===== src/rtl/uart_rx_fifo_if.sv =====
// rtl/uart_rx_fifo_if.sv - receive FIFO bus bundle between UART receiver, host and buffer
//
// Purpose: groups the receiver-facing inputs, host read/clear controls and the
//          buffer status outputs so they travel as one port.
// Signals:
//   rx_data  [7:0]     received byte from the UART receiver
//   rx_done            receiver frame-complete level (Tick domain, asynchronous)
//   tick               16x baud oversampling pulse (asynchronous)
//   rd_en              host pop request
//   clr_ovf            host clear of the sticky overflow flag
//   rd_data  [7:0]     popped byte
//   empty / full       occupancy flags
//   count    [ADDR_W:0] occupancy 0..DEPTH
//   overflow           sticky: a byte was dropped
//   timeout            non-empty and the line has been idle long enough
// Modports: master = receiver/host side, slave = buffer.

interface uart_rx_fifo_if #(
  parameter int ADDR_W = 4
);
  logic [7:0]      rx_data;
  logic            rx_done;
  logic            tick;
  logic            rd_en;
  logic            clr_ovf;
  logic [7:0]      rd_data;
  logic            empty;
  logic            full;
  logic [ADDR_W:0] count;
  logic            overflow;
  logic            timeout;

  modport master (
    output rx_data, rx_done, tick, rd_en, clr_ovf,
    input  rd_data, empty, full, count, overflow, timeout
  );

  modport slave (
    input  rx_data, rx_done, tick, rd_en, clr_ovf,
    output rd_data, empty, full, count, overflow, timeout
  );
endinterface


===== src/rtl/uart_rx_fifo.sv =====
// rtl/uart_rx_fifo.sv - UART receive byte FIFO with overflow and idle-line timeout
//
// Purpose: captures each completed UART frame into a DEPTH-entry FIFO, serves
//          bytes to the host through a one-cycle-latency read port, and reports
//          occupancy, sticky overflow and an idle-line timeout.
// Ports:
//   clk   system clock, rising edge
//   rst   synchronous reset, active high
//   bus   uart_rx_fifo_if.slave (rx_data, rx_done, tick, rd_en, clr_ovf in;
//         rd_data, empty, full, count, overflow, timeout out)
// Parameters:
//   DEPTH          FIFO entries, power of 2, 2..256
//   ADDR_W         log2(DEPTH)
//   TIMEOUT_TICKS  tick strobes of line idle before timeout, 1..65535

module uart_rx_fifo #(
  parameter int DEPTH         = 16,
  parameter int ADDR_W        = 4,
  parameter int TIMEOUT_TICKS = 640
) (
  input  logic          clk,
  input  logic          rst,
  uart_rx_fifo_if.slave bus
);

  localparam logic [ADDR_W:0] PTR_ONE     = (ADDR_W+1)'(1);
  localparam logic [15:0]     TIMEOUT_VAL = 16'(TIMEOUT_TICKS);

  // ---------------------------------------------------------------------------
  // Input conditioning: two synchronizer flops plus one edge flop per signal.
  // Everything resets to 1 so a level already high at reset release is not
  // mistaken for a fresh rising edge.
  // ---------------------------------------------------------------------------
  logic done_s1, done_s2, done_q;
  logic tick_s1, tick_s2, tick_q;
  logic wr_stb;
  logic tick_stb;

  always_ff @(posedge clk) begin
    if (rst) begin
      done_s1 <= 1'b1;
      done_s2 <= 1'b1;
      done_q  <= 1'b1;
      tick_s1 <= 1'b1;
      tick_s2 <= 1'b1;
      tick_q  <= 1'b1;
    end else begin
      done_s1 <= bus.rx_done;
      done_s2 <= done_s1;
      done_q  <= done_s2;
      tick_s1 <= bus.tick;
      tick_s2 <= tick_s1;
      tick_q  <= tick_s2;
    end
  end

  assign wr_stb   = done_s2 & ~done_q;
  assign tick_stb = tick_s2 & ~tick_q;

  // ---------------------------------------------------------------------------
  // Storage and pointers. Pointers carry one extra wrap bit so full and empty
  // are distinguishable without a separate counter.
  // ---------------------------------------------------------------------------
  logic [7:0]      mem [DEPTH];
  logic [ADDR_W:0] wr_ptr;
  logic [ADDR_W:0] rd_ptr;
  logic [7:0]      rd_data_q;
  logic            overflow_q;
  logic [15:0]     idle_cnt;

  logic empty_i;
  logic full_i;
  logic rd_ok;
  logic wr_ok;
  logic wr_drop;

  assign empty_i = (wr_ptr == rd_ptr);
  assign full_i  = (wr_ptr[ADDR_W] != rd_ptr[ADDR_W]) &&
                   (wr_ptr[ADDR_W-1:0] == rd_ptr[ADDR_W-1:0]);

  // A pop on an empty FIFO is ignored, even when a write lands in the same
  // cycle: the new byte is not yet readable.
  assign rd_ok   = bus.rd_en & ~empty_i;
  // When full, a same-cycle pop frees the slot the write is about to use.
  assign wr_ok   = wr_stb & (~full_i | rd_ok);
  assign wr_drop = wr_stb & ~wr_ok;

  // Memory contents are don't-care after reset, so no reset term here.
  // On a full-FIFO write+read the read below still sees the old byte in this
  // slot because both are non-blocking updates on the same edge.
  always_ff @(posedge clk) begin
    if (wr_ok) begin
      mem[wr_ptr[ADDR_W-1:0]] <= bus.rx_data;
    end
  end

  always_ff @(posedge clk) begin
    if (rst) begin
      wr_ptr     <= '0;
      rd_ptr     <= '0;
      rd_data_q  <= 8'h00;
      overflow_q <= 1'b0;
      idle_cnt   <= 16'd0;
    end else begin
      if (wr_ok) begin
        wr_ptr <= wr_ptr + PTR_ONE;
      end

      if (rd_ok) begin
        rd_data_q <= mem[rd_ptr[ADDR_W-1:0]];
        rd_ptr    <= rd_ptr + PTR_ONE;
      end

      // Set beats clear so a drop coincident with a clear is never lost.
      if (wr_drop) begin
        overflow_q <= 1'b1;
      end else if (bus.clr_ovf) begin
        overflow_q <= 1'b0;
      end

      // Idle counter: restarts on every accepted byte, saturates at the limit.
      if (wr_ok) begin
        idle_cnt <= 16'd0;
      end else if (tick_stb && (idle_cnt != TIMEOUT_VAL)) begin
        idle_cnt <= idle_cnt + 16'd1;
      end
    end
  end

  // ---------------------------------------------------------------------------
  // Outputs: all derived from registered state only.
  // ---------------------------------------------------------------------------
  assign bus.rd_data  = rd_data_q;
  assign bus.empty    = empty_i;
  assign bus.full     = full_i;
  assign bus.count    = wr_ptr - rd_ptr;
  assign bus.overflow = overflow_q;
  assign bus.timeout  = (idle_cnt == TIMEOUT_VAL) & ~empty_i;

endmodule


===== src/flat_wrapper.sv =====
// flat-port wrapper written by rule: the top's interface ports become plain ports
module uart_rx_fifo_flat 
#(
  parameter int DEPTH         = 16,
  parameter int ADDR_W        = 4,
  parameter int TIMEOUT_TICKS = 640
)
  (clk, rst, bus_rx_data, bus_rx_done, bus_tick, bus_rd_en, bus_clr_ovf, bus_rd_data, bus_empty, bus_full, bus_count, bus_overflow, bus_timeout);
  uart_rx_fifo_if #(.ADDR_W(ADDR_W)) bus_i ();
  input  logic clk;
  input  logic rst;
  input wire logic [$bits(bus_i.rx_data)-1:0] bus_rx_data;
  input wire logic [$bits(bus_i.rx_done)-1:0] bus_rx_done;
  input wire logic [$bits(bus_i.tick)-1:0] bus_tick;
  input wire logic [$bits(bus_i.rd_en)-1:0] bus_rd_en;
  input wire logic [$bits(bus_i.clr_ovf)-1:0] bus_clr_ovf;
  output wire logic [$bits(bus_i.rd_data)-1:0] bus_rd_data;
  output wire logic [$bits(bus_i.empty)-1:0] bus_empty;
  output wire logic [$bits(bus_i.full)-1:0] bus_full;
  output wire logic [$bits(bus_i.count)-1:0] bus_count;
  output wire logic [$bits(bus_i.overflow)-1:0] bus_overflow;
  output wire logic [$bits(bus_i.timeout)-1:0] bus_timeout;
  assign bus_i.rx_data = bus_rx_data;
  assign bus_i.rx_done = bus_rx_done;
  assign bus_i.tick = bus_tick;
  assign bus_i.rd_en = bus_rd_en;
  assign bus_i.clr_ovf = bus_clr_ovf;
  assign bus_rd_data = bus_i.rd_data;
  assign bus_empty = bus_i.empty;
  assign bus_full = bus_i.full;
  assign bus_count = bus_i.count;
  assign bus_overflow = bus_i.overflow;
  assign bus_timeout = bus_i.timeout;
  uart_rx_fifo #(.DEPTH(DEPTH), .ADDR_W(ADDR_W), .TIMEOUT_TICKS(TIMEOUT_TICKS)) u_core (.clk(clk), .rst(rst), .bus(bus_i));
endmodule

===== config.mk =====
export PLATFORM = asap7
export DESIGN_NAME = uart_rx_fifo_flat
export DESIGN_NICKNAME = d
export VERILOG_FILES = /design/src/rtl/uart_rx_fifo_if.sv /design/src/rtl/uart_rx_fifo.sv /design/src/flat_wrapper.sv
export SDC_FILE = /design/constraint.sdc
export NUM_CORES = 1
export LEC_CHECK = 0
export BUFFER_PORTS_ARGS = -buffer_cell BUFx3_ASAP7_75t_R
export CAP_MARGIN = 20
export CORE_AREA = 1.2 1.2 17.5 17.7
export CORNER = BC
export DETAILED_ROUTE_END_ITERATION = 8
export DIE_AREA = 0 0 18.7 18.9
export PLACE_DENSITY = 0.64
export SYNTH_ARGS = -nofsm -noshare
export SYNTH_HDL_FRONTEND = slang
export SYNTH_SLANG_ARGS = --single-unit

===== constraint.sdc =====
# times in ps, capacitances in fF
create_clock -name clk -period 730 [get_ports clk]
set_input_delay 109.5 -clock clk [delete_from_list [all_inputs] [get_ports clk]]
set_output_delay 109.5 -clock clk [all_outputs]
set_load 2 [all_outputs]

* After elaboration in Yosys (flattened, before gate mapping) *
Memories as Yosys holds them, arrays and structs flattened. A register that Yosys moved wholly into a read port is not among the register bits.
Cells that the tools add are included.

word-level totals
  RAM bits = 128
  output and inout port bits = 17
  memories = 1
  bits in registers = 33

cells by class
  reductions and logical operators = 4
  add/subtract/negate cells = 4
  multiplexer cells = 4
  bitwise gates (word level) = 12
  eq/ne operators = 5

memories
  memory      words  width  rd ports  clocked after Yosys merged registers in  write ports  line                RTL
  u_core.mem  16     8      1         1                                        1            uart_rx_fifo.sv:64  logic [7:0] mem [DEPTH];

operators with widths
  kind                                              number
  adder 16 x 1 -> 16 bit (second input constant)    1
  == test 16 x 10 -> 1 bit (second input constant)  1
  != test 16 x 10 -> 1 bit (second input constant)  1
  adder 5 x 1 -> 5 bit (second input constant)      2
  AND 1 bit                                         6
  == test 5 bit                                     1
  inverter 1 bit                                    5
  subtractor 5 bit                                  1
  == test 4 bit                                     1
  2-to-1 mux 1 bit                                  4
  logical AND 1 bit                                 2
  nonzero test 2 bit                                1
  OR reduction 2 bit                                1
  != test 1 bit                                     1
  bitwise OR 1 bit                                  1

* Depth between registers and ports, before layout *
Gate-level depths: netlist of the first run.

  depth in word-level cells = 8
  gate-level depth with buffers = 9

* Worst setup path after synthesis of the first run *
OpenSTA, ideal clock, no wires.

  path kind = flip-flop to output port
  start point = register u_core.rd_ptr[0]
  end point = output port bus_count[4]
  path slack = 410.9 ps
  stages on the path, launching flop included = 9
  arrival = 209.6 ps
  path buffers = 2
  cells stage by stage = DFFHQNx1 BUFx2 INVx1 BUFx2 NAND2x1 MAJx2 MAJx2 FAx1 XOR2x2

on the way
  longest elaborated chain between the ends = 1

RTL lines
  what                    line                 RTL
  start, declared         uart_rx_fifo.sv:66   logic [ADDR_W:0] rd_ptr;
  start signal, assigned  uart_rx_fifo.sv:111  rd_ptr <= rd_ptr + PTR_ONE;
  subtractor 5 bit        uart_rx_fifo.sv:136  assign bus.count = wr_ptr - rd_ptr;
  end, declared           flat_wrapper.sv:20   output wire logic [$bits(bus_i.count)-1:0] bus_count;

Every way passes these cells.

* Worst setup path after layout of the first run *
Ends and elaborated chain as after synthesis.

==> metrics, run 1 <==
CP Max Fanout 44; gr usage total ~8%; count of cell types in the netlist 37; layout net count 921; Via Count around 8.0k; WL M3 1.09 mm; Synth warnings 1; Yosys top cell by area DFFHQNx1; Most used DFF post-synth DFFHQNx1; CTS root buf BUFx4; DRC 0; hpwl dp between 1.5 and 2 mm; Core ar. between 200 and 300 um2; Setup-failing EPs final 0; Max Clock Freq approximately 2 GHz; TritonCTS Buffers 17; outcome finished, final reports clean; area grow syn2layout 6.01%; Fin Hold WS 28.9 ps; WL final about 2.4 mm; routability cong. about 0.54; largest family of logic cells by synthesized area compound AO/OA/AOI/OAI gates; Clock Tree Buf Depth 2; H-tree depth 4; largest stage delay on the critical path approximately 89 ps; simple-gate share of the synthesized area around 23%; clock sinks between 150 and 200; RSZ-0062 raised after global routing no; DR WL M4 between 150 and 200 um; WP data arrival 386 ps; Post-CTS Setup Bufs 0; GRT overflow 0; Worst Tran Pin Value 185 ps; Final TNS setup 0 ps; Critical path buffers and inverters 2; FILL cells around 1.3k; pin count of the biggest net entering global routing 70; drt first pass iters 4; num rows 60; maxcap violations 0; Compound-Gate Fraction of Synth Area 24.7%; Rel. slew slack 42.1%; diode count 0; initial core utilization 45.6%; die height between 15 and 20 um; Clock Skew between 4 and 5 ps; startpoint class of the critical path flip-flop; slowest stage cell, crit path DFFHQNx2; Adder-Cell Fraction of Synth Area 0.559%; M2 Wirelength around 1.1 mm; fin crit period between 400 and 500 ps; Seq cells post-synth between 150 and 200; layout cell share with drive strength beyond 1 between 30% and 40%; Die X between 15 and 20 um; most used cell, CP MAJx2; io pins 31; Max VDD drop about 0.0029 V; Final Max Tran Viols 0; period utilization 67.9%; Hold Vio Cnt, Final 0; CP Class reg2out; I/O Buffers 30; PD cells roughly 6700 nW/um2; worst hold path type reg2reg; Post-synth ARST share 0%; post-synthesis area per instance between 0.1 and 0.15 um2; Via density 7.68; Syn Inst Count 932; Critical Path RT roughly 620 ps; syn_nets 948; DRT iter0 DRCs ~230; vias in the first global route between 6k and 7k; area share of the largest cell type after synthesis just over 40%; hold bufs inserted after CTS 0; CP delay by family, top buffers and inverters; sequential area share after synthesis 41.1%; xor and xnor area share after synthesis 2.16%; Die ar. ~350 um2; DR WL/cell 2.30 um; LEAKAGE ~80 nW; Cell Area, Synth between 100 and 150 um2; crit path cell chain INVx1 > NAND2x1 > MAJx2 > MAJx2 > FAx1 > XOR2x2 > BUFx3; Clk pin slew, worst setup/hold paths about 15 ps; CTS tree done; Clk Latency, worst-skew pair about 64 ps; first-pass GRT wire length 3.66 mm; CP Capture Type output pin; Post-CTS Resized 0; Synth area leaders DFFHQNx1 (41%), NAND2x1 (12%), OA21x2 (9.8%), OA211x2 (5.7%), AO21x1 (3.5%); Final ANT Viol Nets 0
==> flip-flops by register name, summed over array words and instances, names as in the netlist <==
register	flops
u_core.bus.overflow	1
u_core.bus.rd_data	8
u_core.done_q	1
u_core.done_s1	1
u_core.done_s2	1
u_core.idle_cnt	16
u_core.mem	128
u_core.rd_ptr	5
u_core.tick_q	1
u_core.tick_s1	1
u_core.tick_s2	1
u_core.wr_ptr	5
==> cell type report <==
type	instances	area, um2	share of cell area (%)
Tap cell	120	3.50	2.75
Inverter	89	3.89	3.06
Multi-Input combinational cell	597	60.5	47.6
Clock inverter	8	1.82	1.43
Timing Repair Buffer	31	2.71	2.13
Sequential cell	169	49.3	38.7
Clock buffer	24	5.50	4.32
==> per-layer routing <==
layer,GRT usage [%],share of wire [%]
M3,15.0,46
M7,0,0
M4,2.00,6.6
M6,0,0
M5,1.47,1.3
M2,21.4,46
==> through the flow <==
stage / total power (W) / utilization, % / worst slack (ps) / instance area, um2 / cells
6_report: 0.000859 / 48.3 / 234 / 127 / 1038
5_1_grt: 0.000877 / 48.3 / 220 / 127 / 1038
3_3_place_gp: 0.000489 / 45.5 / 300 / 120 / 1006
3_5_place_dp: 0.000489 / 45.5 / 297 / 120 / 1006
4_1_cts: 0.000861 / 48.3 / 228 / 127 / 1038
2_1_floorplan: 0.000475 / - / 411 / 120 / 932
==> worst register-to-register path: cells and delay by family (launching register included) <==
family,cells,stage delay [ps]
AOI/OAI and AO/OA,3,115
DFF,1,111
buffers and inverters,1,103
and+or+nand+nor,1,27
==> path summary, 6_finish.rpt <==
path / start / to / slack, ps / cells past startpoint
min: u_core.tick_s1 / u_core.tick_s2 / 29 / 1
min reg2reg: u_core.tick_s1 / u_core.tick_s2 / 29 / 1
max reg2reg: u_core.rd_ptr[1] / u_core.bus.rd_data[1] / 371 / 5
max: u_core.rd_ptr[0] / bus_count[4] / 234 / 7
==> placed cells by master, fill, tap and decap left out, types with 2 or more instances in the layout <==
cell / count
OR3x1: 39
XNOR2x2: 8
CKINVDCx6p67: 3
OAI21x1: 14
OA211x2: 59
FAx1: 2
BUFx3: 31
BUFx10: 16
NAND2x1: 167
AO21x1: 48
AOI221x1: 8
BUFx2: 2
OR4x1: 7
AND5x1: 3
AOI21x1: 6
MAJx2: 2
INVx1: 89
AND4x1: 4
BUFx24: 4
OR2x2: 9
DFFHQNx1: 168
XNOR2x1: 2
AND2x2: 30
AND3x1: 27
OA21x2: 115
INVx6: 3
AO211x2: 2
NOR2x1: 4
OR5x1: 13
AO21x2: 8
XOR2x2: 6
AO32x1: 8
==> kinds of logic (layout without fill, tap and decap cells) <==
| family | count (synthesis) | in the layout |
|---|---|---|
| AND/OR/NAND/NOR | 305 | 305 |
| adder cells (fa/ha/maj) | 4 | 4 |
| buffers and inverters | 166 | 152 |
| flip-flops | 169 | 169 |
| XOR/XNOR | 16 | 16 |
| AO/OA/AOI/OAI | 272 | 272 |
==> report_power, final <==
group	leakage, nW	total (W)	internal (W)	switching (W)
clock	6.17	0.000380	0.000225	0.000155
combinational	47.9	0.000100	0.0000584	0.0000420
sequential	26.1	0.000378	0.000362	0.0000160
total	80.2	0.000859	0.000646	0.000212
==> synthesized netlist by cell type (4+ instances only) <==
cell type,instances
XNOR2x2,8
AOI221x1,8
AND4x1,4
XOR2x2,6
NAND2x1,167
DFFHQNx1,169
BUFx3,20
AO21x2,8
OR5x1,13
AO32x1,8
OA211x2,59
AND3x1,27
NOR2x1,4
AOI21x1,6
INVx1,89
AND2x2,30
OAI21x1,14
OA21x2,115
OR2x2,9
AO21x1,48
OR3x1,39
OR4x1,7
BUFx2,52
(Power assumes the default switching activity.)
==> inputs of run 2 (changes only) <==
==> constraint.sdc (replaced) <==
# times in ps, capacitances in fF
create_clock -name clk -period 500 [get_ports clk]
set_input_delay 75 -clock clk [delete_from_list [all_inputs] [get_ports clk]]
set_output_delay 75 -clock clk [all_outputs]
set_load 2 [all_outputs]
==> run 2 against run 1 <==
The run now ends with slew limit unresolved. Non-clock buffer count increased by 2. Final area decreased by 0.23%. Hold slack got worse by 7.7 ps.
==> metrics, run 2 (synthesized netlist as in run 1, its figures left out) <==
outcome finished with violations (was finished, final reports clean); failing checks slew limit; CP Capture Type output pin (unchanged); total power 0.00119 W (was 0.000859 W); fin crit period slightly below 400 ps; DR WL M4 170 um (was 158 um); layout cell share with drive strength beyond 1 33.5% (was 33.3%); gr usage total 8.27% (was 8.12%); Post-CTS Resized 0 (unchanged); startpoint class of the critical path flip-flop (unchanged); commonest non-fill, non-tap cells in the layout DFFHQNx1 (168), NAND2x1 (167), OA21x2 (115) (unchanged); vias in the first global route 6969 (was 6853); Final Max Tran Viols 39 (was 0); DRT iter0 DRCs 243 (was 234); routability cong. 0.549 (was 0.536); CTS tree done (unchanged); maxcap violations 0 (unchanged); worst hold path type in2reg (was reg2reg); largest stage delay on the critical path 104 ps (was 89 ps); I/O Buffers 30 (unchanged); Critical Path RT 425 ps (was 621 ps); Core ar. 263 um2 (unchanged); CTS root buf BUFx4 (unchanged); Die ar. 353 um2 (unchanged); DRC 0 (unchanged); LEAKAGE 79.6 nW (was 80.2 nW); commonest non-fill, non-tap cell in the layout DFFHQNx1 (unchanged); period utilization between 70% and 80%; Clk pin slew, worst setup/hold paths 14 ps (was 15 ps); Clk Latency, worst-skew pair 66 ps (was 64 ps); num rows 60 (unchanged); M2 Wirelength 1.13 mm (was 1.11 mm); Post-CTS Setup Bufs 0 (unchanged); Critical path buffers and inverters 1 (was 2); DR WL/cell 2.33 um (was 2.30 um); Final TNS setup 0 ps (unchanged); Design Area, Final 127 um2 (about the same); WL M3 1.08 mm (was 1.09 mm); clock sinks 169 (unchanged); initial core utilization 45.6% (unchanged); WP data arrival 318 ps (was 386 ps); diode count 0 (unchanged); CP Class reg2out (unchanged); layout net count 923 (was 921); Via density 7.65 (was 7.68); die height 18.9 um (unchanged); Hold Vio Cnt, Final 0 (unchanged); Clock Tree Buf Depth 2 (unchanged); Max Clock Freq 2.54 GHz; first-pass GRT wire length 3.74 mm (was 3.66 mm); WL final 2.42 mm (was 2.39 mm); FILL cells 1361 (was 1331); hpwl dp 1.55 mm (was 1.52 mm); Setup-failing EPs final 0 (unchanged); CP delay by family, top flip-flops (was buffers and inverters); CP Max Fanout 27 (was 44); RSZ-0062 raised after global routing no (unchanged); TritonCTS Buffers 17 (unchanged); Worst Tran Pin Value 360 ps (was 185 ps); Via Count 7960 (was 7970); Max VDD drop 0.00435 V (was 0.00289 V); hold bufs inserted after CTS 0 (unchanged); GRT overflow 0 (unchanged); max reg flops 128 (unchanged); area grow syn2layout 5.77% (was 6.01%); Die X 18.7 um (unchanged); H-tree depth 4 (unchanged); Placed Area 120 um2 (about the same); Rel. slew slack -12.5% (was 42.1%); PD cells 9400 nW/um2 (was 6750 nW/um2); crit path cell chain XOR2x2 > OR5x1 > AND3x1 > BUFx3 (was INVx1 > NAND2x1 > MAJx2 > MAJx2 > FAx1 > XOR2x2 > BUFx3); drt first pass iters 4 (unchanged); Clock Skew 6.24 ps (was 4.72 ps); slowest stage cell, crit path DFFHQNx1 (was DFFHQNx2); io pins 31 (unchanged); Final ANT Viol Nets 0 (unchanged); pin count of the biggest net entering global routing 111 (was 70)
[run 2: changes by cell type in the layout (fill, tap and decap cells not counted), sizes merged]
| cell | previous run | this run |
|---|---|---|
| BUF | 55 | 53 |
| CKINVDC | 4 | 6 |
| INV | 93 | 95 |
[run 2: path summary, 6_finish.rpt]
kind,startpoint,to,slack (ps),cells past startpoint
worst max-delay path,u_core.wr_ptr[3],bus_timeout,107,4
worst max register to register,u_core.rd_ptr[0],u_core.bus.rd_data[4],170,5
worst min-delay path,rst,u_core.wr_ptr[3],21,2
worst min register to register,u_core.tick_s1,u_core.tick_s2,29,1
[run 2: power breakdown]
group | internal [W] | switching, W
logic | 0.0000878 | 0.0000658
registers | 0.000529 | 0.0000205
clock network | 0.000257 | 0.000234
[run 2: per-layer routing]
layer  vias to the layer above  track usage (%)  share of wire (%)
M4                          42             1.92                7.0
M7                           -                0                  0
M3                         361             15.0                 44
M1                        3094                -                  -
M5                           0             1.77                1.9
M6                           0                0                  0
M2                        4463             22.0                 47
[run 2: final cells by class]
cell class | count | area [um2] | area share (%)
tap | 120 | 3.50 | 2.76
timing repair buffer | 33 | 2.95 | 2.32
clock inverter | 12 | 2.64 | 2.08
sequential | 169 | 49.3 | 38.8
clock buffer | 20 | 4.16 | 3.27
inverter | 89 | 3.89 | 3.07
multi-input combinational | 597 | 60.5 | 47.7
[run 2: through the flow]
step / util (%) / setup WS, ps / std cells / hold slack, ps
3_3_place_gp: 45.6 / 179 / 1008 / 32.0
4_1_cts: 48.2 / 109 / 1040 / 19.4
3_5_place_dp: 45.6 / 174 / 1008 / 31.1
2_1_floorplan: - / 215 / 932 / 30.4
5_1_grt: 48.2 / 98.4 / 1040 / 19.5
6_report: 48.2 / 107 / 1040 / 21.2
[run 2: worst register-to-register path, stage by stage, from the launching register on]
cell and delay (ps):
DFFHQNx2 48, BUFx6f 24, OA211x2 184, OR3x1 23
AO32x1 25, OA211x2 24
